`config.mk`:
```
export PLATFORM = asap7
export DESIGN_NAME = pet_key_injector
export DESIGN_NICKNAME = d
export VERILOG_FILES = /design/src/rtl/pet_key_injector.sv
export SDC_FILE = /design/constraint.sdc
export NUM_CORES = 1
export LEC_CHECK = 0
export ABC_AREA = 1
export BUFFER_PORTS_ARGS = -buffer_cell BUFx2_ASAP7_75t_R
export CELL_PAD_IN_SITES_DETAIL_PLACEMENT = 1
export CELL_PAD_IN_SITES_GLOBAL_PLACEMENT = 1
export CORE_ASPECT_RATIO = 0.9
export CORE_MARGIN = 0.5
export CORE_UTILIZATION = 50
export CORNER = BC
export CTS_BUF_LIST = BUFx4_ASAP7_75t_R
export CTS_CLUSTER_DIAMETER = 5
export DETAILED_ROUTE_END_ITERATION = 7
export HOLD_SLACK_MARGIN = 3.0
export PLACE_DENSITY = 0.89
export SLEW_MARGIN = 25
export SYNTH_ARGS = -nofsm -noshare
export SYNTH_HDL_FRONTEND = slang
export SYNTH_SLANG_ARGS = --single-unit
export TNS_END_PERCENT = 30
```
`constraint.sdc`:
```
# times in ps, capacitances in fF
create_clock -name clk -period 360 [get_ports clk]
set_clock_uncertainty 15 [all_clocks]
set_input_delay 18 -clock clk [delete_from_list [all_inputs] [get_ports clk]]
set_output_delay 18 -clock clk [all_outputs]
set_load 10 [all_outputs]
```
`src/rtl/pet_key_injector.sv`:
```
// pet_key_injector: buffers PET key codes from a byte stream and replays each one into
// the keyboard matrix, held for HOLD_TICKS scan ticks and released for GAP_TICKS ticks.
module pet_key_injector #(
   parameter int HOLD_TICKS = 3,
   parameter int GAP_TICKS  = 2,
   parameter int FIFO_DEPTH = 16
) (
   input  logic       clk,
   input  logic       reset_n,
   input  logic [7:0] in_data,
   input  logic       in_valid,
   output logic       in_ready,
   input  logic       tick,
   input  logic [3:0] keyrow,
   output logic [7:0] keyin,
   output logic       busy,
   output logic       bad_code
);

   // state | meaning
   // IDLE  | no key active; pops the FIFO head when one is available
   // PRESS | key_reg held down until HOLD_TICKS ticks have been counted
   // GAP   | key released until GAP_TICKS ticks have been counted
   localparam logic [1:0] ST_IDLE  = 2'd0;
   localparam logic [1:0] ST_PRESS = 2'd1;
   localparam logic [1:0] ST_GAP   = 2'd2;

   localparam int          AW        = $clog2(FIFO_DEPTH);
   localparam logic [AW:0] FULL_CNT  = (AW+1)'(FIFO_DEPTH);
   localparam logic [AW:0] CNT_ONE   = (AW+1)'(1);
   localparam logic [AW-1:0] PTR_ONE = AW'(1);
   localparam logic [3:0]  HOLD_LAST = 4'(HOLD_TICKS - 1);
   localparam logic [3:0]  GAP_LAST  = 4'(GAP_TICKS - 1);

   logic [7:0]    fifo_mem [FIFO_DEPTH];
   logic [AW-1:0] wr_ptr;
   logic [AW-1:0] rd_ptr;
   logic [AW:0]   fifo_cnt;
   logic          fifo_empty;
   logic          push;
   logic          pop;
   logic [7:0]    head;

   logic [1:0]    state;
   logic [3:0]    tick_cnt;
   logic [7:0]    key_reg;

   assign fifo_empty = (fifo_cnt == '0);
   assign in_ready   = (fifo_cnt != FULL_CNT);
   assign push       = in_valid && in_ready;
   assign pop        = (state == ST_IDLE) && !fifo_empty;
   assign head       = fifo_mem[rd_ptr];
   assign busy       = (state != ST_IDLE) || !fifo_empty;

   always_ff @(posedge clk) begin
      if (push) begin
         fifo_mem[wr_ptr] <= in_data;
      end
   end

   always_ff @(posedge clk) begin
      if (!reset_n) begin
         wr_ptr   <= '0;
         rd_ptr   <= '0;
         fifo_cnt <= '0;
      end else begin
         if (push) begin
            wr_ptr <= wr_ptr + PTR_ONE;
         end
         if (pop) begin
            rd_ptr <= rd_ptr + PTR_ONE;
         end
         case ({push, pop})
            2'b10:   fifo_cnt <= fifo_cnt + CNT_ONE;
            2'b01:   fifo_cnt <= fifo_cnt - CNT_ONE;
            default: fifo_cnt <= fifo_cnt;
         endcase
      end
   end

   // The tick that lands on a state change is consumed by that change, never by the next state.
   always_ff @(posedge clk) begin
      if (!reset_n) begin
         state    <= ST_IDLE;
         tick_cnt <= '0;
         key_reg  <= 8'h00;
         bad_code <= 1'b0;
      end else begin
         bad_code <= 1'b0;
         case (state)
            ST_IDLE: begin
               if (pop) begin
                  key_reg  <= head;
                  tick_cnt <= '0;
                  if (head[6:3] <= 4'd9) begin
                     state <= ST_PRESS;
                  end else begin
                     bad_code <= 1'b1;
                  end
               end
            end
            ST_PRESS: begin
               if (tick) begin
                  if (tick_cnt == HOLD_LAST) begin
                     state    <= ST_GAP;
                     tick_cnt <= '0;
                  end else begin
                     tick_cnt <= tick_cnt + 4'd1;
                  end
               end
            end
            ST_GAP: begin
               if (tick) begin
                  if (tick_cnt == GAP_LAST) begin
                     state    <= ST_IDLE;
                     tick_cnt <= '0;
                  end else begin
                     tick_cnt <= tick_cnt + 4'd1;
                  end
               end
            end
            default: begin
               state    <= ST_IDLE;
               tick_cnt <= '0;
            end
         endcase
      end
   end

   // Shifted keys also pull the left-shift position (row 8, column 0).
   always_comb begin
      keyin = 8'hFF;
      if (state == ST_PRESS) begin
         if (keyrow == key_reg[6:3]) begin
            keyin[key_reg[2:0]] = 1'b0;
         end
         if (key_reg[7] && (keyrow == 4'd8)) begin
            keyin[0] = 1'b0;
         end
      end
   end

endmodule

```
; ---- Word-level counts from Yosys, hierarchy flattened
; Memories as Yosys holds them, arrays and structs flattened. A register that Yosys moved wholly into a read port is not among the register bits.
; Index checks and enable logic that the tools add are counted.
[op_classes]
addsub = 5
n_eq_ne = 15
muxes = 24
magnitude_cmp = 3
reduce_logical = 14
n_bitwise = 1
[ops]
columns = op, count
row1 = $mux W4, 7
row2 = $mux W8, 2
row3 = $add A4 B1 Y4 const B, 3
row4 = $mux W2, 6
row5 = $pmux W4 S3, 1
row6 = $ne A2 B2 Y1 const B, 5
row7 = $pmux W5 S2, 1
row8 = $not A8 Y8, 1
row9 = $pmux W2 S3, 1
row10 = $reduce_and A3 Y1, 2
row11 = $reduce_and A6 Y1, 1
row12 = $add A5 B1 Y5 const B, 1
row13 = $logic_not A5 Y1, 1
row14 = $mux W1, 5
row15 = $ne A5 B5 Y1 const B, 1
row16 = $sub A5 B1 Y5 const B, 1
row17 = $eq A2 B1 Y1 const B, 2
row18 = $eq A2 B2 Y1 const B, 2
row19 = $eq A4 B1 Y1 const B, 1
row20 = $eq A4 B2 Y1 const B, 1
row21 = $eq A4 B4 Y1, 1
row22 = $eq A4 B4 Y1 const B, 1
row23 = $le A4 B4 Y1 const B, 1
row24 = $logic_and A1 B1 Y1, 4
row25 = 9 further kinds, 10
[word_totals]
memories = 1
regBits = 28
ramBits = 128
input_bits = 16
out_inout_bits = 11
wordCells = 70
[memory_table]
columns = name, depth, word_bits, rd, rd_ports_with_merged_regs, write_ports, line_no
row1 = fifo_mem, 16, 8, 1, 1, 1, 35  ; logic [7:0] fifo_mem [FIFO_DEPTH];

; ---- Longest topological paths before layout
; Gate-level depths: netlist (run 1).
[logic_depth]
ltp_word = 8
depth_mapped = 11

; ---- Least setup slack after synthesis (run 1)
; Ideal clock, no wire load.
[synth_timing]
path_type = register to register
startpoint = register fifo_cnt[2]
endpoint = register fifo_cnt[2]
path_slack_ps = 82.4
t_required_ps = 329.9
stages_incl_launch_ff = 12
period_less_slack_ps = 277.6
arrival_ps = 247.5
n_path_buf = 1
path_cell_list = DFFHQNx1 > BUFx6f > AND4x2 > AOI21x1 > INVx1 > NAND2x2 > INVx1 > FAx1 > XOR2x2 > NAND2x1 > OAI21x1 > OA21x2
[synth_between]
elab_chain_cells = 5
elab_cells_between_ends = 11
cone_classes = add/sub (2) / eq/ne (3) / mux (1) / reduce/logical (5)
[synth_lines]
columns = item, line_no
row1 = start: declaration, 38  ; logic [AW:0] fifo_cnt;
row2 = start signal: assignment, 74  ; 2'b10: fifo_cnt <= fifo_cnt + CNT_ONE;
row3 = start signal: assignment, 75  ; 2'b01: fifo_cnt <= fifo_cnt - CNT_ONE;
row4 = start signal: assignment, 76  ; default: fifo_cnt <= fifo_cnt;
row5 = branches (longest 5 deep; another with $sub A5 B1 Y5), n/a
; Several ways; the timed one is not identified.
; A chain may end at the register's enable or synchronous reset.

; ---- Final worst setup path (run 1)
[layout_timing]
startpoint = register fifo_cnt[2]
endpoint = output port busy
[layout_between]
elab_chain_cells = 3
[layout_lines]
columns = item, line_no
row1 = $logic_not A5 Y1, 48  ; assign fifo_empty = (fifo_cnt == '0);
row2 = $logic_not A1 Y1, 53  ; assign busy = (state != ST_IDLE) || !fifo_empty;
row3 = $logic_or A1 B1 Y1, 53
row4 = end: declaration, 16  ; output logic busy,
; Every way passes these cells.

==> flow_summary.yaml, run 1 <==
sta:
  relSlewSlack_pct: 57.48
  final-hold-violation-count: 0
  fin_crit_ps: 295.7
  finalWorstSetupSlack_ps: 64.28
  setup_tns_ps: 0
  drv_slew: 0
  finalCritPeriodShare_pct: 82.15
  finalSetupViolations: 0
  fmax_mhz: 3382
  rsz0062_at_grt: "no"
  worst_pin_slew_ps: 136.1
die:
  die_x_microns: 16.96
  fp.coreArea_sq_um: 227.2
  dieArea_sq_um: 260.7
  initial_core_util_pct: 50.48
  die_y_microns: 15.37
  io_pins: 27
  std_cell_rows: 53
synth:
  ys.flop_type: "DFFHQNx1"
  ys_types: 35
  syn_inst: 877
  syn_area_sq_um: 114.7
  synth-seq-cells: 160
  yosys_warnings: 1
  synth_top_area_share_pct: 40.68
  syn_area_per_cell_sq_um: 0.1308
  yosys-top-cells-area: "DFFHQNx1 (41%), NAND2x1 (12%), OA21x2 (11%)"
  yosysSeqAreaShare_pct: 40.68
  synthesis.nets: 894
  post-synth-top-area-cell: "DFFHQNx1"
  async_reset_ff_share_pct: 0
clocking:
  clk_path_buf_depth: 2
  cts_setup_buffers: 0
  path_clk_slew_ps: 20
  cts_buffers: 17
  clkSinkCount: 160
  cts-root-buf: "BUFx4"
  clk_latency_ps: 62
  htreeDepth: 4
  cts_tree: "done"
critical_path:
  required_ps: 327
  crit_slowest_cell: "DFFHQNx1"
  crit_path_end_kind: "primary output"
  critical_path_class: "flip-flop to primary output"
  crit_path_max_fanout: 16
  slowest_delay_ps: 57
  critical_path_arrival_ps: 263
  start_kind: "flip-flop"
  crit_chain: "AND4x2, AOI21x1, INVx2, NAND2x1, BUFx2"
layout:
  n_fill_cell: 1487
  final_cell_count_no_fill: 1032
  final_cell_mix: "NAND2x1 (159), DFFHQNx1 (159), OA21x2 (123), AO21x1 (102), BUFx2 (66)"
  num-nets-final: 931
  synthToLayoutAreaGrowth_pct: 5.709
  antenna_cells: 0
  layout-drive-gt1-share_pct: 30.35
  largest_reg_flops: 128
placed_design:
  dp_hpwl_mm: 1.507
  pre_cts_slack_ps: 72.70
  dpl.cell_count: 961
  io_buffers: 26
  gp_routability_congestion: 0.5587
worst_hold_path:
  min_path_type: "input port to flip-flop"
global_routing:
  gr-total-overflow: 0
  grt_usage_pct: 11.86
  first_global_vias: 7239
  grt_max_degree: 70
  grt_pass1_wl_mm: 3.842
drt:
  wl_mm: 2.445
  drc_errors: 0
  vias: 7813
  wl_per_cell_microns: 2.369
  drtPass1Iterations: 4
  drt_iter0_drc: 132
  final_antenna_net_count: 0
  routed_via_density: 7.571
run_status:
  outcome: "complete, no violations"
pwr:
  power.density_nw_per_um2: 21100
  ir_drop_mv: 9.842
  p_leak_nw: 77.46
run:
  maxCapViolCount: 0
## power by group
| part | switching, mW | internal (mW) |
|---|---|---|
| logic | 0.640 | 0.515 |
| clock network | 0.264 | 0.135 |
| registers | 0.104 | 0.901 |
| total | 1.01 | 1.55 |
## final cells by class
class	instances	area, sq um	area share [%]
multi-input cells	605	60.20	49.66
well taps	106	3.091	2.550
repair buffers	75	5.715	4.714
inverters	55	2.464	2.032
clock inverters	14	1.356	1.118
flip-flops and latches	160	46.67	38.50
clock buffers	17	1.735	1.431
## through the flow
| step | hold slack (ps) | instance area [sq um] | utilization (%) | total power, mW |
|---|---|---|---|---|
| after floorplan | 6.579 | 114.7 | - | 2.044 |
| after global placement | 25.22 | 115.2 | 50.72 | 2.152 |
| after detailed placement | 25.92 | 115.2 | 50.72 | 2.164 |
| after CTS | 3.876 | 121.2 | 53.33 | 2.554 |
| after global routing | 4.084 | 121.2 | 53.36 | 2.637 |
| final | 5.804 | 121.2 | 53.36 | 2.558 |
## Yosys cell counts (2+ instances only)
cell type / n
AOI211x1: 2
OA211x2: 5
DFFHQNx1: 160
OA21x2: 123
NAND2x2: 16
INVx1: 53
AND3x1: 41
XOR2x2: 6
AND3x4: 2
AND2x2: 14
OR3x1: 6
BUFx6f: 9
BUFx3: 4
NAND3x1: 6
OAI21x1: 19
NOR2x1: 42
BUFx12f: 2
AO21x1: 102
BUFx2: 39
AOI21x1: 46
NAND2x1: 159
BUFx4f: 3
AOI221x1: 6
## logic make-up (layout without fill, tap and decap cells)
kind of cell,after synthesis,in the layout,synth area share (%)
AO/OA/AOI/OAI,305,305,27.43
AND/OR/NAND/NOR,292,292,23.90
flip-flops,160,160,40.68
buffers and inverters,112,161,6.827
XOR/XNOR,7,7,0.9789
adder cells (fa/ha/maj),1,1,0.1780
## final timing paths
check / slack [ps] / depth (start not counted) / start / end
setup / recovery: 64 / 5 / fifo_cnt[2]$_SDFFE_PN0P_ / busy
hold / removal: 6 / 6 / in_data[4] / fifo_mem[10][4]$_DFFE_PP_
setup reg to reg: 72 / 8 / fifo_cnt[2]$_SDFFE_PN0P_ / fifo_mem[2][7]$_DFFE_PP_
hold reg to reg: 23 / 1 / rd_ptr[3]$_SDFFE_PN0P_ / flip-flop
## per-layer routing
| metal | up-vias | GRT usage (%) | wire [microns] |
|---|---|---|---|
| M3 | 425 | 23.95 | 1210 |
| M1 | 2989 | - | - |
| M7 | - | 0 | 0 |
| M4 | 52 | 2.872 | 256 |
| M2 | 4347 | 29.08 | 947 |
| M6 | 0 | 0 | 0 |
| M5 | 0 | 1.656 | 30 |
## timing repair
item | CTS | global route
hold buffers | 39 | 1
resized for setup | 0 | 0
endpoints found under the setup margin | 0 | 0
endpoints found under the hold margin | 146 | 3
## worst max-delay path, delay by kind of cell (launching register included)
kind	cells	cell delay (ps)
buf+inv	2	65
compound gates	1	33
flops	1	57
simple gates	2	44
Power figures use the tool's default switching activity.
==> inputs of run 2 (changes only) <==
--- a/config.mk
+++ b/config.mk
@@ -11,13 +11,13 @@
 export CELL_PAD_IN_SITES_GLOBAL_PLACEMENT = 1
 export CORE_ASPECT_RATIO = 0.9
 export CORE_MARGIN = 0.5
-export CORE_UTILIZATION = 50
+export CORE_UTILIZATION = 46
 export CORNER = BC
 export CTS_BUF_LIST = BUFx4_ASAP7_75t_R
 export CTS_CLUSTER_DIAMETER = 5
 export DETAILED_ROUTE_END_ITERATION = 7
 export HOLD_SLACK_MARGIN = 3.0
-export PLACE_DENSITY = 0.89
+export PLACE_DENSITY = 0.87
 export SLEW_MARGIN = 25
 export SYNTH_ARGS = -nofsm -noshare
 export SYNTH_HDL_FRONTEND = slang
==> constraint.sdc (replaced) <==
# times in ps, capacitances in fF
create_clock -name clk -period 270 [get_ports clk]
set_clock_uncertainty 15 [all_clocks]
set_input_delay 13.5 -clock clk [delete_from_list [all_inputs] [get_ports clk]]
set_output_delay 13.5 -clock clk [all_outputs]
set_load 10 [all_outputs]
==> run 2 against run 1 <==
Clock-buffer cell count stayed put. Critical path depth increased by 1. Non-clock buffer count rose by 14. Critical path type unchanged. Sequential power rose by 33%. First-iteration DRC count increased by 3.0%. Critical endpoint is now keyin[0].
==> flow_summary.yaml, run 2 (synthesis results as in run 1) <==
layout:
  final_cell_mix: "NAND2x1 (159), DFFHQNx1 (158), OA21x2 (123), AO21x1 (102), BUFx2 (68)"
  layout-drive-gt1-share_pct: 31.99
  antenna_cells: 0
  synthToLayoutAreaGrowth_pct: 7.361
  final_cell_count_no_fill: 1051
  fin_area_sq_um: 123.1
  num-nets-final: 945
  layout_commonest_cell: "NAND2x1"
  largest_reg_flops: 128
  n_fill_cell: 1626
global_routing:
  grt_pass1_wl_mm: 3.671
  gr-total-overflow: 0
  first_global_vias: 7131
  grt_usage_pct: 10.32
  grt_max_degree: 47
critical_path:
  r2r_end: "fifo_mem[9][3]$_DFFE_PP_"
  crit_family: "simple AND/OR/NAND/NOR gates"
  worstSetupEndpoint: "keyin[0]"
  start_kind: "flip-flop"
  rrSetupSlack_ps: 15
  worstSetupStartpoint: "key_reg[5]$_SDFFE_PN0P_"
  slowest_delay_ps: 46
  crit_path_max_fanout: 4
  crit_slowest_cell: "DFFHQNx1"
  path_depth: 6
  timing.rr.start: "fifo_cnt[4]$_SDFFE_PN0P_"
  crit_chain: "XOR2x2, AND4x1, AND3x2, NAND2x1, OA21x2, BUFx2"
  critical_path_class: "flip-flop to primary output"
  r2r_cells: 7
  critical_path_arrival_ps: 229
  crit_path_end_kind: "primary output"
  required_ps: 242
  cp_num_buf_inv: 1
worst_hold_path:
  min_path_type: "input port to flip-flop"
  worstHoldStart: "in_valid"
sta:
  setup_tns_ps: 0
  drv_slew: 0
  finalWorstSetupSlack_ps: 12.13
  rsz0062_at_grt: "no"
  fmax_mhz: 3878
  fin_crit_ps: 257.9
  hold_slack_ps: 6.552
  finalCritPeriodShare_pct: 95.51
  finalSetupViolations: 0
  final-hold-violation-count: 0
  relSlewSlack_pct: 65.63
  worst_pin_slew_ps: 110.0
drt:
  routed_via_density: 7.292
  vias: 7664
  drt_iter0_drc: 136
  drtPass1Iterations: 4
  drc_errors: 0
  final_antenna_net_count: 0
  wl_mm: 2.344
  wl_per_cell_microns: 2.230
die:
  dieArea_sq_um: 281.9
  die_y_microns: 15.98
  fp.coreArea_sq_um: 246.2
  io_pins: 27
  initial_core_util_pct: 46.59
  std_cell_rows: 55
  die_x_microns: 17.64
clocking:
  path_clk_slew_ps: 21
  clk_latency_ps: 59
  cts-root-buf: "BUFx4"
  clkSinkCount: 160
  cts_buffers: 17
  cts_tree: "done"
  clk_path_buf_depth: 2
  htreeDepth: 4
run_status:
  outcome: "complete, no violations"
placed_design:
  io_buffers: 26
  gp_routability_congestion: 0.5522
  placed_area_sq_um: 116.2
  dpl.cell_count: 974
  pre_cts_slack_ps: 10.14
  dp_hpwl_mm: 1.518
pwr:
  ir_drop_mv: 14.60
  power.density_nw_per_um2: 28230
  p_leak_nw: 79.38
run:
  maxCapViolCount: 0
==> run 2: changes by cell type in the layout (fill, tap and decap cells not counted), moves of 2 or more <==
cell / before / now
AND3x2: 0 / 2
INVx6: 2 / 0
INVx1: 52 / 50
AND3x1: 41 / 39
INVx4: 4 / 2
BUFx2: 66 / 68
INVx5: 0 / 7
BUFx3: 7 / 18
==> run 2: power by group <==
part | internal [mW] | switching (mW) | total (mW)
Combinational | 0.718 | 0.865 | 1.58
Sequential | 1.20 | 0.134 | 1.34
Clock | 0.189 | 0.367 | 0.556
Total | 2.11 | 1.37 | 3.48
==> run 2: final cells by class <==
class | instances | area (sq um) | share of cell area, %
Multi-Input combinational cell | 605 | 60.23 | 48.92
Sequential cell | 160 | 46.69 | 37.92
Timing Repair Buffer | 89 | 6.969 | 5.660
Tap cell | 110 | 3.208 | 2.605
Inverter | 55 | 2.508 | 2.037
Clock inverter | 15 | 1.793 | 1.456
Clock buffer | 17 | 1.735 | 1.409
==> run 2: worst min path at each step <==
stage                           endpoint  slack, ps  depth (start not counted)
3_5_place_dp                   flip-flop         26                          1
3_3_place_gp                   flip-flop         25                          1
2_1_floorplan  fifo_mem[15][0]$_DFFE_PP_          2                          1
4_1_cts         tick_cnt[0]$_SDFFE_PN0P_          3                          7
5_1_grt           wr_ptr[0]$_SDFFE_PN0P_          6                          8
6_report          wr_ptr[0]$_SDFFE_PN0P_          7                          8
==> run 2: timing repair <==
action,CTS,global route
setup buffers,3,0
endpoints found under the setup margin,1,7
hold buffers,41,2
endpoints found under the hold margin,148,2
gates resized for setup,4,2
==> run 2: metal layers <==
| metal | vias to the layer above | part of all wire (%) | wire length (microns) | track usage [%] |
|---|---|---|---|---|
| M1 | 3018 | - | - | - |
| M2 | 4289 | 42 | 975 | 25.82 |
| M3 | 328 | 49 | 1146 | 20.32 |
| M4 | 29 | 8.7 | 205 | 3.000 |
| M5 | 0 | 0.73 | 17 | 1.310 |
| M6 | 0 | 0 | 0 | 0 |
| M7 | - | 0 | 0 | 0 |
==> run 2: tightest hold or removal path: stages <==
cell and delay, ps:
BUFx2 11, BUFx2 12, BUFx2 12, INVx1 7, AOI21x1 8, INVx2 8
AO21x1 13, NOR2x1 6
==> run 2: stage by stage <==
stage	power [mW]	utilization, %
floorplan	2.727	-
global route	3.582	50.01
detailed placement	2.903	47.18
global placement	2.883	47.18
finish	3.476	50.01
CTS	3.481	49.98
==> inputs of run 3 (changes only) <==
--- a/config.mk
+++ b/config.mk
@@ -9,8 +9,7 @@
 export BUFFER_PORTS_ARGS = -buffer_cell BUFx2_ASAP7_75t_R
 export CELL_PAD_IN_SITES_DETAIL_PLACEMENT = 1
 export CELL_PAD_IN_SITES_GLOBAL_PLACEMENT = 1
-export CORE_ASPECT_RATIO = 0.9
-export CORE_MARGIN = 0.5
+export CORE_MARGIN = 2
 export CORE_UTILIZATION = 46
 export CORNER = BC
 export CTS_BUF_LIST = BUFx4_ASAP7_75t_R
==> run 3 against run 2 <==
Sequential power about the same. Fmax about the same. Global-route usage fell by 2.8 points. Worst hold slack improved by 2.8 ps. Combinational power about the same. Cell area down 0.20%. Largest power group unchanged. Highest routed layer is now M6.
==> flow_summary.yaml, run 3 (synthesis results as in run 1) <==
run_status:
  outcome: "complete, no violations"
drt:
  routed_via_density: 7.260
  vias: 7674
  final_antenna_net_count: 0
  wl_per_cell_microns: 2.263
  wl_mm: 2.392
  drc_errors: 0
  drt_iter0_drc: 158
  drtPass1Iterations: 4
critical_path:
  required_ps: 242
  critical_path_class: "flip-flop to primary output"
  critical_path_arrival_ps: 229
  start_kind: "flip-flop"
  crit_path_end_kind: "primary output"
  crit_path_max_fanout: 4
sta:
  final-hold-violation-count: 0
  fin_crit_ps: 257.8
  drv_slew: 0
  fmax_mhz: 3879
  finalWorstSetupSlack_ps: 12.23
  finalCritPeriodShare_pct: 95.47
  setup_tns_ps: 0
  finalSetupViolations: 0
  rsz0062_at_grt: "no"
  relSlewSlack_pct: 70.65
  worst_pin_slew_ps: 93.92
layout:
  antenna_cells: 0
  final_cell_mix: "NAND2x1 (158), DFFHQNx1 (158), OA21x2 (123), AO21x1 (102), BUFx2 (67)"
  multi_input_area_sq_um: 60.27
  n_fill_cell: 1618
  num-nets-final: 947
  largest_reg_flops: 128
  synthToLayoutAreaGrowth_pct: 7.145
  layout-drive-gt1-share_pct: 32.13
  seqCellArea_sq_um: 46.69
  fin_area_sq_um: 122.9
clocking:
  clk_latency_ps: 58
  cts_buffers: 17
  clk_path_buf_depth: 2
  htreeDepth: 4
  path_clk_slew_ps: 19
  cts_tree: "done"
  cts-root-buf: "BUFx4"
  clkSinkCount: 160
global_routing:
  first_global_vias: 7386
  gr-total-overflow: 0
  grt_max_degree: 44
  grt_pass1_wl_mm: 3.787
  grt_usage_pct: 7.495
pwr:
  power.density_nw_per_um2: 27950
  ir_drop_mv: 11.40
  p_leak_nw: 79.48
placed_design:
  dp_hpwl_mm: 1.588
  gp_routability_congestion: 0.5531
  pre_cts_slack_ps: 9.085
  io_buffers: 26
  placed_area_sq_um: 116.5
run:
  maxCapViolCount: 0
die:
  io_pins: 27
  std_cell_rows: 57
  die_y_microns: 19.79
  dieArea_sq_um: 391.6
  die_x_microns: 19.79
  fp.coreArea_sq_um: 241.8
  initial_core_util_pct: 47.42
worst_hold_path:
  min_path_type: "input port to flip-flop"
-- run 3: cell count changes in the layout (fill, tap and decap cells not counted), sizes merged --
cell	previous run	this run
INV	68	69
BUF	106	109
CKINVDC	2	0
-- run 3: cell type report --
type | instances | area share [%]
multi-input cells | 605 | 49.05
flip-flops and latches | 160 | 37.99
repair buffers | 91 | 5.944
well taps | 114 | 2.705
inverters | 55 | 2.041
clock buffers | 18 | 1.495
clock inverters | 14 | 0.7712
-- run 3: report_power, final --
part | leakage [nW] | internal, mW | total [mW] | switching, mW
clock network | 1.97 | 0.180 | 0.508 | 0.328
logic | 54.9 | 0.719 | 1.59 | 0.871
registers | 22.6 | 1.20 | 1.34 | 0.133
-- run 3: layer usage --
metal | vias to the layer above | track usage (%) | routed length (microns)
M7 | - | 0 | 0
M6 | 0 | 0 | 2
M5 | 3 | 1.544 | 33
M3 | 299 | 15.50 | 1189
M2 | 4316 | 17.52 | 986
M4 | 34 | 1.663 | 181
M1 | 3022 | - | -
-- run 3: stage by stage --
step	util [%]	power, mW	hold slack (ps)	instances
after floorplan	-	2.727	2.079	877
final	50.81	3.434	9.393	1057
after global placement	48.19	2.890	25.33	979
after global routing	50.81	3.538	7.025	1057
after detailed placement	48.19	2.908	26.03	979
after CTS	50.77	3.435	6.539	1056
-- run 3: path summary, 6_finish.rpt --
kind | cells after the start | endpoint | startpoint | slack, ps
setup / recovery | 6 | keyin[0] | key_reg[4]$_SDFFE_PN0P_ | 12
hold / removal | 6 | fifo_mem[12][2]$_DFFE_PP_ | in_data[2] | 9
setup reg to reg | 7 | fifo_mem[9][0]$_DFFE_PP_ | fifo_cnt[4]$_SDFFE_PN0P_ | 17
hold reg to reg | 1 | flip-flop | rd_ptr[3]$_SDFFE_PN0P_ | 23
-- run 3: timing repair --
item / in CTS / in global routing
resized for setup: 5 / 1
hold buffers: 42 / 0
gates cloned: 0 / 0
hold endpoints to repair: 146 / 0
setup buffers: 3 / 2
setup endpoints to repair: 1 / 3
pin swaps: 1 / 0
-- run 3: worst max-delay path: stages (launching register included) --
cell and delay [ps]:
DFFHQNx1 44, XOR2x2 27, AND4x1 24, AND3x1 31
NAND2x1 9, OA21x2 13, BUFx2 25
